===== src/rtl/anton_neopixel_stream.sv =====
// -----------------------------------------------------------------------------
// anton_neopixel_stream
//
// WS2812 serializer sitting behind the NeoPixel register file. Walks the byte
// buffer (pixelIndex -> pixelByte, read live), sends each bit MSB first as a
// high/low pulse inside a TBIT-cycle slot, then holds the line low for
// RESET_CYCLES and pulses stream_sync_of on the last latch cycle.
//
// Optional feature macro: ANTON_NEOPIXEL_32BIT_EN
//   defined   - reg_ctrl_32bit honoured, every index with [1:0]==3 is skipped
//   undefined - reg_ctrl_32bit ignored, every byte up to the end index is sent
//
// Ports
//   busClk          clock for all logic
//   busReset        asynchronous active-high reset
//   pixelIndex      byte address into the register-file buffer
//   pixelByte       buffer byte at pixelIndex, valid the same cycle
//   reg_max         last byte index when reg_ctrl_limit is set (clamped)
//   reg_ctrl_limit  use reg_max instead of BUFFER_END
//   reg_ctrl_run    start request (level)
//   reg_ctrl_32bit  4 bytes per pixel, 4th byte is padding
//   neoData         serial LED data (registered)
//   state           busy flag, high while a frame or its latch is in flight
//   stream_sync_of  one-cycle pulse on the final latch cycle
// -----------------------------------------------------------------------------
`ifndef BUFFER_END_DEFAULT
`define BUFFER_END_DEFAULT 7
`endif

module anton_neopixel_stream #(
  parameter int unsigned BUFFER_END   = `BUFFER_END_DEFAULT,
  parameter int unsigned T0H          = 8,
  parameter int unsigned T1H          = 16,
  parameter int unsigned TBIT         = 25,
  parameter int unsigned RESET_CYCLES = 1000,
  localparam int unsigned BUFFER_BITS = (BUFFER_END == 0) ? 1 : $clog2(BUFFER_END + 1)
) (
  input  logic                   busClk,
  input  logic                   busReset,
  output logic [BUFFER_BITS-1:0] pixelIndex,
  input  logic [7:0]             pixelByte,
  input  logic [12:0]            reg_max,
  input  logic                   reg_ctrl_limit,
  input  logic                   reg_ctrl_run,
  input  logic                   reg_ctrl_32bit,
  output logic                   neoData,
  output logic                   state,
  output logic                   stream_sync_of
);

  localparam int unsigned CYC_W = (TBIT < 2) ? 1 : $clog2(TBIT);
  localparam int unsigned LAT_W = (RESET_CYCLES < 2) ? 1 : $clog2(RESET_CYCLES);

  typedef enum logic [1:0] {
    StIdle  = 2'd0,
    StBit   = 2'd1,
    StLatch = 2'd2
  } fsm_e;

  fsm_e                   fsm_q, fsm_d;
  logic [BUFFER_BITS-1:0] pixel_idx_q, pixel_idx_d;
  logic [BUFFER_BITS-1:0] last_q, last_d;
  logic [2:0]             bit_cnt_q, bit_cnt_d;
  logic [CYC_W-1:0]       cyc_cnt_q, cyc_cnt_d;
  logic [LAT_W-1:0]       lat_cnt_q, lat_cnt_d;
  logic                   neo_q, neo_d;
  logic                   busy_q, busy_d;
  logic                   sync_q, sync_d;
`ifdef ANTON_NEOPIXEL_32BIT_EN
  logic                   mode32_q, mode32_d;
`else
  logic                   unused_32bit;
  assign unused_32bit = reg_ctrl_32bit;
`endif

  logic [31:0] last_full;
  logic [31:0] idx_next_full;
  logic [31:0] high_cycles;

  // End index for the frame about to start; snapshotted into last_q so later
  // register writes cannot change the current frame length.
  always_comb begin
    if (reg_ctrl_limit && (32'(reg_max) < BUFFER_END)) begin
      last_full = 32'(reg_max);
    end else begin
      last_full = BUFFER_END;
    end
`ifdef ANTON_NEOPIXEL_32BIT_EN
    // A padding byte as the end index means the frame stops one byte earlier.
    if (reg_ctrl_32bit && (last_full[1:0] == 2'b11)) begin
      last_full = last_full - 32'd1;
    end
`endif
  end

  // Next byte address, hopping over padding bytes in 32-bit mode.
  always_comb begin
    idx_next_full = 32'(pixel_idx_q) + 32'd1;
`ifdef ANTON_NEOPIXEL_32BIT_EN
    if (mode32_q && (idx_next_full[1:0] == 2'b11)) begin
      idx_next_full = idx_next_full + 32'd1;
    end
`endif
  end

  assign high_cycles = pixelByte[bit_cnt_q] ? T1H : T0H;

  always_comb begin
    fsm_d       = fsm_q;
    pixel_idx_d = pixel_idx_q;
    last_d      = last_q;
    bit_cnt_d   = bit_cnt_q;
    cyc_cnt_d   = cyc_cnt_q;
    lat_cnt_d   = lat_cnt_q;
    neo_d       = 1'b0;
    sync_d      = 1'b0;
    busy_d      = (fsm_q != StIdle);
`ifdef ANTON_NEOPIXEL_32BIT_EN
    mode32_d    = mode32_q;
`endif

    case (fsm_q)
      StIdle: begin
        if (reg_ctrl_run) begin
          fsm_d       = StBit;
          pixel_idx_d = '0;
          bit_cnt_d   = 3'd7;
          cyc_cnt_d   = '0;
          last_d      = BUFFER_BITS'(last_full);
`ifdef ANTON_NEOPIXEL_32BIT_EN
          mode32_d    = reg_ctrl_32bit;
`endif
        end
      end

      StBit: begin
        neo_d = (32'(cyc_cnt_q) < high_cycles);
        if (cyc_cnt_q == CYC_W'(TBIT - 1)) begin
          cyc_cnt_d = '0;
          // Wraps 0 -> 7, which is exactly the start of the next byte.
          bit_cnt_d = bit_cnt_q - 3'd1;
          if (bit_cnt_q == 3'd0) begin
            if (pixel_idx_q == last_q) begin
              fsm_d     = StLatch;
              lat_cnt_d = '0;
            end else begin
              pixel_idx_d = BUFFER_BITS'(idx_next_full);
            end
          end
        end else begin
          cyc_cnt_d = cyc_cnt_q + CYC_W'(1);
        end
      end

      StLatch: begin
        if (lat_cnt_q == LAT_W'(RESET_CYCLES - 1)) begin
          sync_d = 1'b1;
          fsm_d  = StIdle;
        end else begin
          lat_cnt_d = lat_cnt_q + LAT_W'(1);
        end
      end

      default: begin
        fsm_d = StIdle;
      end
    endcase
  end

  always_ff @(posedge busClk or posedge busReset) begin
    if (busReset) begin
      fsm_q       <= StIdle;
      pixel_idx_q <= '0;
      last_q      <= '0;
      bit_cnt_q   <= '0;
      cyc_cnt_q   <= '0;
      lat_cnt_q   <= '0;
      neo_q       <= 1'b0;
      busy_q      <= 1'b0;
      sync_q      <= 1'b0;
`ifdef ANTON_NEOPIXEL_32BIT_EN
      mode32_q    <= 1'b0;
`endif
    end else begin
      fsm_q       <= fsm_d;
      pixel_idx_q <= pixel_idx_d;
      last_q      <= last_d;
      bit_cnt_q   <= bit_cnt_d;
      cyc_cnt_q   <= cyc_cnt_d;
      lat_cnt_q   <= lat_cnt_d;
      neo_q       <= neo_d;
      busy_q      <= busy_d;
      sync_q      <= sync_d;
`ifdef ANTON_NEOPIXEL_32BIT_EN
      mode32_q    <= mode32_d;
`endif
    end
  end

  assign pixelIndex     = pixel_idx_q;
  assign neoData        = neo_q;
  assign state          = busy_q;
  assign stream_sync_of = sync_q;

endmodule


===== config.mk =====
export PLATFORM = ihp-sg13g2
export DESIGN_NAME = anton_neopixel_stream
export DESIGN_NICKNAME = d
export VERILOG_FILES = /design/src/rtl/anton_neopixel_stream.sv
export SDC_FILE = /design/constraint.sdc
export NUM_CORES = 1
export LEC_CHECK = 0
export BUFFER_PORTS_ARGS = -buffer_cell sg13g2_buf_2
export CORE_MARGIN = 24
export CORE_UTILIZATION = 55
export DETAILED_ROUTE_END_ITERATION = 12
export GPL_TIMING_DRIVEN = 1
export PLACE_DENSITY_LB_ADDON = 0.05
export SYNTH_ARGS = -nofsm -noshare
export SYNTH_HDL_FRONTEND = slang
export SYNTH_SLANG_ARGS = --single-unit

===== constraint.sdc =====
create_clock -name busClk -period 1.5 [get_ports busClk]
set_input_delay 0.45 -clock busClk [delete_from_list [all_inputs] [get_ports busClk]]
set_output_delay 0.45 -clock busClk [all_outputs]
set_load 0.02 [all_outputs]

==> results.md, run 1 <==
- The die is about 120 um wide.
- The leading cell type in the layout, fill and taps excluded is sg13g2_buf_2.
- The die outline area is between 10000 and 15000 um^2.
- The total standard cell area after synthesis is about 2800 um^2.
- In the final layout, flip-flops and latches occupy about 1400 um^2.
- The total negative setup slack is 0 ns.
- The total of buffers placed on input and output ports is 30.
- The flip-flop cell with the highest count after synthesis is sg13g2_dfrbpq_1.
- Once detail routing completed, the nets flagged for antenna violations numbered 0.
- In the layout the commonest cells are 30 x sg13g2_buf_2, 29 x sg13g2_dfrbpq_1, 19 x sg13g2_nor2_1.
- The synthesized design contains 29 register bits.
- By startpoint and endpoint, the worst setup path is classified as reg2reg.
- Clock latency on the worst-skew pair, taken at its later pin, is between 0.2 and 0.25 ns.
- The tap cell count is 0.
- The critical path required time is between 1.5 and 2 ns.
- The cell area power density is between 600 and 700 nW/um^2.
- The area of the multi-input gates is 1290 um^2.
- The slowest stage of the critical path belongs to the cell sg13g2_nor4_2.
- The cell count after synthesis is 167.
- In this run, post-CTS repair resized a total of 0 instances.
- Post-CTS timing repair inserted 0 buffers for setup.
- The flow ran to the end, and the final reports show no timing, DRC or antenna violations.
- The final max-slew violation count came to 0.
- The final routed wire length divided by cell count is roughly 23 um.
- The initial detailed-routing violation count is 88.
- The family with the most delay on the worst path is simple AND/OR/NAND/NOR gates.
- The area after detailed placement is approximately 3100 um^2.
- The number of sinks driven by the clock tree is 29.
- The total overflow left after global routing is 0.
- The region available for standard cell placement spans between 4000 and 5000 um^2.
- In this run the count of I/O pins placed on the die edge is 32.
- Buffers inserted during clock tree synthesis total 9.
- Timing would allow up to roughly 800 MHz.
- For this run, the number of Yosys warnings is 1.
- Setup violations remaining at the end of the flow were counted as 0.
- The final weighted congestion in routability-driven placement is roughly 0.54.
- The reported max-cap violation count is 0.
- The number of max-fanout violations in the final report came to 0.
- The final wirelength is a little over 5000 um.
- The post-layout instance count excluding filler cells is roughly 220.
- The static leakage power is about 110 nW.
- The synthesis-to-finish area growth is 17.0%.
- The signal on the critical path passes through or2_1 -> or4_1 -> nor4_2 -> buf_1 -> nor2_1.
- Entering global routing, the biggest net connects 9 pins.
- Measured along the y axis, the die boundary spans approximately 120 um.
- The initial antenna violation count is 0.
- The logic depth of the worst register-to-register path is 5.
- The ratio of cells with drive above 1 in the final layout is around a fifth.
- Synthesis produced a netlist with a net count of 193.
- The worst hold path was traced through 2 stages.
- The layout net count is between 200 and 250.
- The first global-routing pass estimated about 8300 um of wire.
- The logic depth of the worst setup path including buffers is 5.
- The number of placement rows is 18.
- After layout, the design draws a total of roughly 2.0 mW.
- The synthesized netlist contains 28 unique library cells.
- The maximum fanout count along the critical path is 8.
- Setup repair after global routing left no endpoint under its margin.
- The sequential share of power is 64.3%.
- The power share of the combinational group is roughly 15%.
- No sink is reached through more buffers than the 2 on the longest clock path.
- The total non-filler cell area in the finished layout is between 3000 and 4000 um^2.
- The number of detailed-routing iterations run before antenna repair is 4.
- The worst path buffer plus inverter count is 1.
- For this design, the CTS-stage hold fixing added 0 buffers.
- The end-of-flow core utilization is around 68%.
- In the routed layout, each cell is associated on average with a via count of ~6.
- The hold violation total from the final report is 0.
- The clock tree from TritonCTS is done.
- The placed wire-length estimate after detailed placement is roughly 4000 um.
- The worst min-delay path category is reg2reg.
- The H-tree level count is 3.
- The clock network burns a little over a fifth of the power.
- The worst setup path is launched from a flop.
- The total instance count after detailed placement is between 200 and 250.
- At the worst endpoint, the arrival time is approximately 1.4 ns.
- The starting utilization of the core area is 58.0%.
- The peak supply drop is ~0.0051 V.
- Net switching is 21.1% of the power.
- The tightest slew margin relative to the limit is between 80% and 90%.
- On the worst path, the slowest cell contributes a delay of approximately 0.25 ns.
- After clock tree synthesis, the clock-pin slew on the worst setup and hold paths is 0.04 ns.
- 0 antenna diodes ended up in the layout.
- The minimum period implied by the final worst setup slack is ~1.3 ns.
- The cell-internal power is 1.56 mW.
- In this run the power spent charging and discharging nets is around 0.42 mW.
- The overall track demand over capacity in global routing is about 5.4%.
- A synthesized cell averages around 17 um^2.
- The buffer type at the clock tree root is sg13g2_buf_4.
- The worst setup path is captured at a flop.
- After detailed routing, the number of remaining DRC violations is 0.
- Fill cells in the final layout number approximately 250.
- The pin slew with the least headroom to its limit is 0.272 ns.
- The portion of the clock cycle consumed by the worst path in the final layout is 83.6%.
- The via count of the first global-routing pass is 1356.
- The sequential cell area fraction in the yosys report is around 51%.
- The vias after detailed routing is roughly 1.3k.
- The final clock skew is around 0.0075 ns.
[metal layers]
metal   global-route usage [%]  vias to the layer above  wire (um)
Metal5                       0                        -          0
Metal4                       0                        0         96
Metal3                    8.87                       22       2360
Metal2                    13.2                      570       2610
Metal1                       -                      707          -
[registers in the layout, summed over array words and instances (netlist names)]
| name | cells |
|---|---|
| last_q | 3 |
| neoData | 1 |
| fsm_q | 2 |
| stream_sync_of | 1 |
| lat_cnt_q | 10 |
| state | 1 |
| cyc_cnt_q | 5 |
| bit_cnt_q | 3 |
| pixelIndex | 3 |
[final cells by class]
cell class / instances / area share (%)
timing repair buffer: 41 / 10.7
clock inverter: 3 / 0.498
multi-input combinational: 122 / 39.3
clock buffer: 9 / 3.99
inverter: 13 / 2.16
sequential: 29 / 43.4
[power groups by stage]
stage | clock, mW | sequential [mW] | combinational, mW
2_1_floorplan | 0 | 1.27 | 0.207
3_3_place_gp | 0 | 1.28 | 0.281
3_5_place_dp | 0 | 1.28 | 0.291
4_1_cts | 0.423 | 1.27 | 0.293
5_1_grt | 0.460 | 1.29 | 0.330
6_report | 0.413 | 1.27 | 0.294
[worst paths after layout]
path                           endpoint          from  slack (ns)
setup / recovery           lat_cnt_q[6]  bit_cnt_q[0]        0.25
hold / removal                last_q[0]     last_q[0]        0.31
setup reg to reg           lat_cnt_q[6]  bit_cnt_q[0]        0.25
hold reg to reg               last_q[0]     last_q[0]        0.31
max in group asynchronous  cyc_cnt_q[0]      busReset        0.63
min in group asynchronous         state      busReset        0.58
[cell families after synthesis]
family	Yosys count	share of synthesized area, %
multiplexers	4	4.02
flip-flops	29	50.7
buffers and inverters	16	3.37
XOR/XNOR	12	6.22
AO/OA/AOI/OAI	27	9.64
AND/OR/NAND/NOR	79	26.0
[stage by stage]
stage	setup slack, ns	hold WS [ns]
2_1_floorplan	0.273	0.281
3_3_place_gp	0.273	0.297
3_5_place_dp	0.255	0.300
4_1_cts	0.232	0.314
5_1_grt	0.151	0.328
6_report	0.246	0.313
[worst reg2reg max path: stages, from the launching register on]
cell and delay (ns):
sg13g2_dfrbpq_1 0.24, sg13g2_or2_1 0.14, sg13g2_or4_1 0.24, sg13g2_nor4_2 0.25, sg13g2_buf_1 0.20, sg13g2_nor2_1 0.06
[cell usage after synthesis (6+ instances only)]
library cell	count	area share (%)
sg13g2_nand2b_1	8	2.6
sg13g2_nor2_1	19	4.9
sg13g2_and2_1	6	1.9
sg13g2_o21ai_1	10	3.2
sg13g2_nor3_1	6	1.9
sg13g2_a21oi_1	8	2.6
sg13g2_xor2_1	7	3.6
sg13g2_inv_1	13	2.5
sg13g2_dfrbpq_1	29	51
sg13g2_a22oi_1	6	2.3
sg13g2_nand4_1	6	2.3
sg13g2_nand3_1	9	2.9
sg13g2_nand2_1	8	2.1
Power figures use the tool's default switching activity.
==> inputs of run 2 (changes only) <==
--- a/config.mk
+++ b/config.mk
@@ -7,7 +7,7 @@
 export LEC_CHECK = 0
 export BUFFER_PORTS_ARGS = -buffer_cell sg13g2_buf_2
 export CORE_MARGIN = 24
-export CORE_UTILIZATION = 55
+export CORE_UTILIZATION = 50
 export DETAILED_ROUTE_END_ITERATION = 12
 export GPL_TIMING_DRIVEN = 1
 export PLACE_DENSITY_LB_ADDON = 0.05
==> constraint.sdc (replaced) <==
create_clock -name busClk -period 1.1 [get_ports busClk]
set_input_delay 0.33 -clock busClk [delete_from_list [all_inputs] [get_ports busClk]]
set_output_delay 0.33 -clock busClk [all_outputs]
set_load 0.02 [all_outputs]
==> results.md, run 2 (synthesis gave the netlist of run 1 again) <==
- The type of element capturing the critical path is a flop (unchanged).
- The buffer type at the clock tree root is sg13g2_buf_4 (unchanged).
- The achievable frequency is 906 MHz (was 797 MHz).
- The worst min-delay path category is in2reg (was reg2reg).
- The flop-to-flop setup slack was -0.003 ns (was 0.25 ns).
- The initial detailed-routing violation count is 78 (was 88).
- Status: finished, violations left (was finished clean).
- The pin slew with the least headroom to its limit is 0.190 ns (was 0.272 ns).
- The net switching fraction of the power is 21.7% (was 21.1%).
- The height of the die is 123 um (was 119 um).
- The leading cell type in the layout, fill and taps excluded is sg13g2_buf_2 (unchanged).
- The combined flip-flop and latch cell area is 1430 um^2 (was 1420 um^2).
- The number of buffers added by the clock tree synthesis step is 9 (unchanged).
- The initial antenna violation count is 0 (unchanged).
- The critical path class is reg2reg (unchanged).
- The area after detailed placement came to 3260 um^2 (was 3130 um^2).
- The overall die width is 123 um (was 119 um).
- The number of placement rows is 19 (was 18).
- The total non-filler cell area in the finished layout is 3580 um^2 (was 3280 um^2).
- The critical path required time was 1.20 ns (was 1.60 ns).
- The count of unresolved DRC violations after routing is 0 (unchanged).
- Most frequent cells in the layout: 37 x sg13g2_buf_2, 33 x sg13g2_buf_1, 24 x sg13g2_dfrbpq_1 (was 30 x sg13g2_buf_2, 29 x sg13g2_dfrbpq_1, 19 x sg13g2_nor2_1).
- The number of primary I/O pins was 32 (unchanged).
- The ratio of cells with drive above 1 in the final layout came to 26.3% (was 19.8%).
- The tap cell count came to 0 (unchanged).
- The endpoint arrival time on the critical path is 1.21 ns (was 1.35 ns).
- The clock-pin transition on the worst setup and hold timing paths is 0.04 ns (about the same).
- The final wirelength is 5390 um (was 5070 um).
- The H-tree level count came to 3 (unchanged).
- The largest net degree at the start of global routing was 9 (unchanged).
- The launching point of the worst reg2reg path is cyc_cnt_q[2] (was bit_cnt_q[0]).
- The worst hold path startpoint is reg_max[0] (was last_q[0]).
- The vias after detailed routing is 1410 (was 1299).
- The number of detailed-routing iterations run before antenna repair is 4 (unchanged).
- The cell-internal power is 2.25 mW (was 1.56 mW).
- The maximum fanout count along the critical path is 3 (was 8).
- The end-of-flow core utilization was 67.0% (was 67.8%).
- The layout net count is 268 (was 242).
- The placed wire-length estimate after detailed placement was 4130 um (was 3970 um).
- The number of flip-flops in the largest register is 10 (unchanged).
- The count of nets left with antenna violations after detail routing came to 0 (unchanged).
- The clock latency reported for the late side of the worst-skew pair is 0.22 ns (about the same).
- The tightest slew margin relative to the limit was 92.4% (was 89.2%).
- The core area is 5340 um^2 (was 4830 um^2).
- The total of buffers placed on input and output ports is 30 (unchanged).
- Registers with the highest flip-flop counts: lat_cnt_q (10), cyc_cnt_q (5) (unchanged).
- The checks that failed: setup timing.
- The endpoint of the lowest-slack register-to-register path is lat_cnt_q[0] (was lat_cnt_q[6]).
- The total negative setup slack is -0.00344 ns (was 0 ns).
- The cell depth of the worst hold path is 3 (was 2).
- The synthesis-to-finish area growth came to 27.8% (was 17.0%).
- The worst setup margin is -0.00344 ns (was 0.246 ns).
- The starting utilization of the core area came to 52.4% (was 58.0%).
- The average via count per standard cell was 5.71 (was 5.99).
- The number of filler instances in the final layout is 272 (was 249).
- The total of hold buffers inserted after clock tree synthesis is 0 (unchanged).
- The logic depth of the worst register-to-register path is 6 (was 5).
- The wire length of the first global-routing pass came to 8650 um (was 8290 um).
- The final clock skew came to 0.00608 ns (was 0.00752 ns).
- The register with the highest flop count is lat_cnt_q (unchanged).
- The final max-slew violation count is 0 (unchanged).
- The post-route total power was 2.87 mW (was 1.98 mW).
- The area of the multi-input gates is 1340 um^2 (was 1290 um^2).
- The minimum period implied by the final worst setup slack is 1.10 ns (was 1.25 ns).
- The maximum count of clock buffers along a single path is 2 (unchanged).
- The net switching component of the power came to 0.623 mW (was 0.417 mW).
- The portion of the clock cycle consumed by the worst path in the final layout is 100% (was 83.6%).
- The sequential share of power is 58.5% (was 64.3%).
- The worst slack after detailed placement was -0.0316 ns (was 0.255 ns).
- The cell area power density came to 801 nW/um^2 (was 604 nW/um^2).
- The number of inserted diodes is 0 (unchanged).
- The final routed wire length divided by cell count is 21.8 um (was 23.4 um).
- The power share of the combinational group is 20.0% (was 14.9%).
- The via count of the first global-routing pass is 1416 (was 1356).
- The hold violation total from the final report is 0 (unchanged).
- The die outline area is 15100 um^2 (was 14200 um^2).
- The number of sinks driven by the clock tree is 29 (unchanged).
- The final count of negative-setup-slack endpoints is 1 (was 0).
- The endpoint of the worst hold path is last_q[0] (unchanged).
- The share of total power in the clock network came to 21.5% (was 20.9%).
- The static leakage power is 129 nW (was 112 nW).
- The final weighted congestion in routability-driven placement is 0.576 (was 0.537).
- Unrepaired setup endpoints after global routing: true (was false).
- The startpoint class of the critical path is a flop (unchanged).
- The reported max-cap violation count is 0 (unchanged).
- The overall track demand over capacity in global routing is 5.11% (was 5.39%).
- The overall overflow remaining after global route is 0 (unchanged).
- The number of max-fanout violations in the final report is 0 (unchanged).
- The peak supply drop is 0.00901 V (was 0.00511 V).
- The clock tree from TritonCTS is done (unchanged).
## run 2: critical path, cell delays in order (launching register included)
cell and delay (ns):
sg13g2_dfrbpq_1 0.18, sg13g2_nand2b_2 0.12, sg13g2_or4_1 0.22, sg13g2_nor4_2 0.18
sg13g2_buf_2 0.15, sg13g2_or2_1 0.08, sg13g2_o21ai_1 0.06
## run 2: layer usage
layer	routed length (um)	share of wire (%)	track usage (%)
Metal3	2730	51	9.19
Metal5	0	0	0
Metal4	113	2.1	0
Metal2	2540	47	11.4
## run 2: worst max-delay path by stage
stage	from	endpoint	slack [ns]	depth (start not counted)
6_report	cyc_cnt_q[2]	lat_cnt_q[0]	-0.003	6
2_1_floorplan	pixelIndex[0]	lat_cnt_q[7]	-0.07	5
5_1_grt	bit_cnt_q[0]	lat_cnt_q[0]	-0.06	6
3_3_place_gp	bit_cnt_q[0]	lat_cnt_q[7]	0.004	5
4_1_cts	bit_cnt_q[0]	lat_cnt_q[0]	0.004	6
3_5_place_dp	bit_cnt_q[0]	lat_cnt_q[7]	-0.03	5
## run 2: metrics by stage
step / std cells / hold slack, ns
final: 247 / 0.277
after global placement: 221 / 0.297
after CTS: 239 / 0.265
after floorplan: 167 / 0.281
after global routing: 247 / 0.258
after detailed placement: 221 / 0.296
## run 2: power by group through the flow
stage	Clock (mW)	Sequential [mW]	Combinational (mW)
floorplan	0	1.73	0.282
global placement	0	1.68	0.509
detailed placement	0	1.68	0.527
CTS	0.637	1.67	0.530
global route	0.693	1.69	0.644
finish	0.617	1.68	0.574
## run 2: layout make-up
type | instances | share of cell area [%]
clock buffers | 13 | 4.46
multi-input cells | 122 | 37.3
inverters | 13 | 1.98
repair buffers | 67 | 15.9
flip-flops and latches | 29 | 39.9
clock inverters | 3 | 0.456
## run 2: what timing repair did
item	in CTS	in global routing
resized for setup	1	14
pin swaps	1	13
setup buffers	2	9
endpoints found under the setup margin	4	18
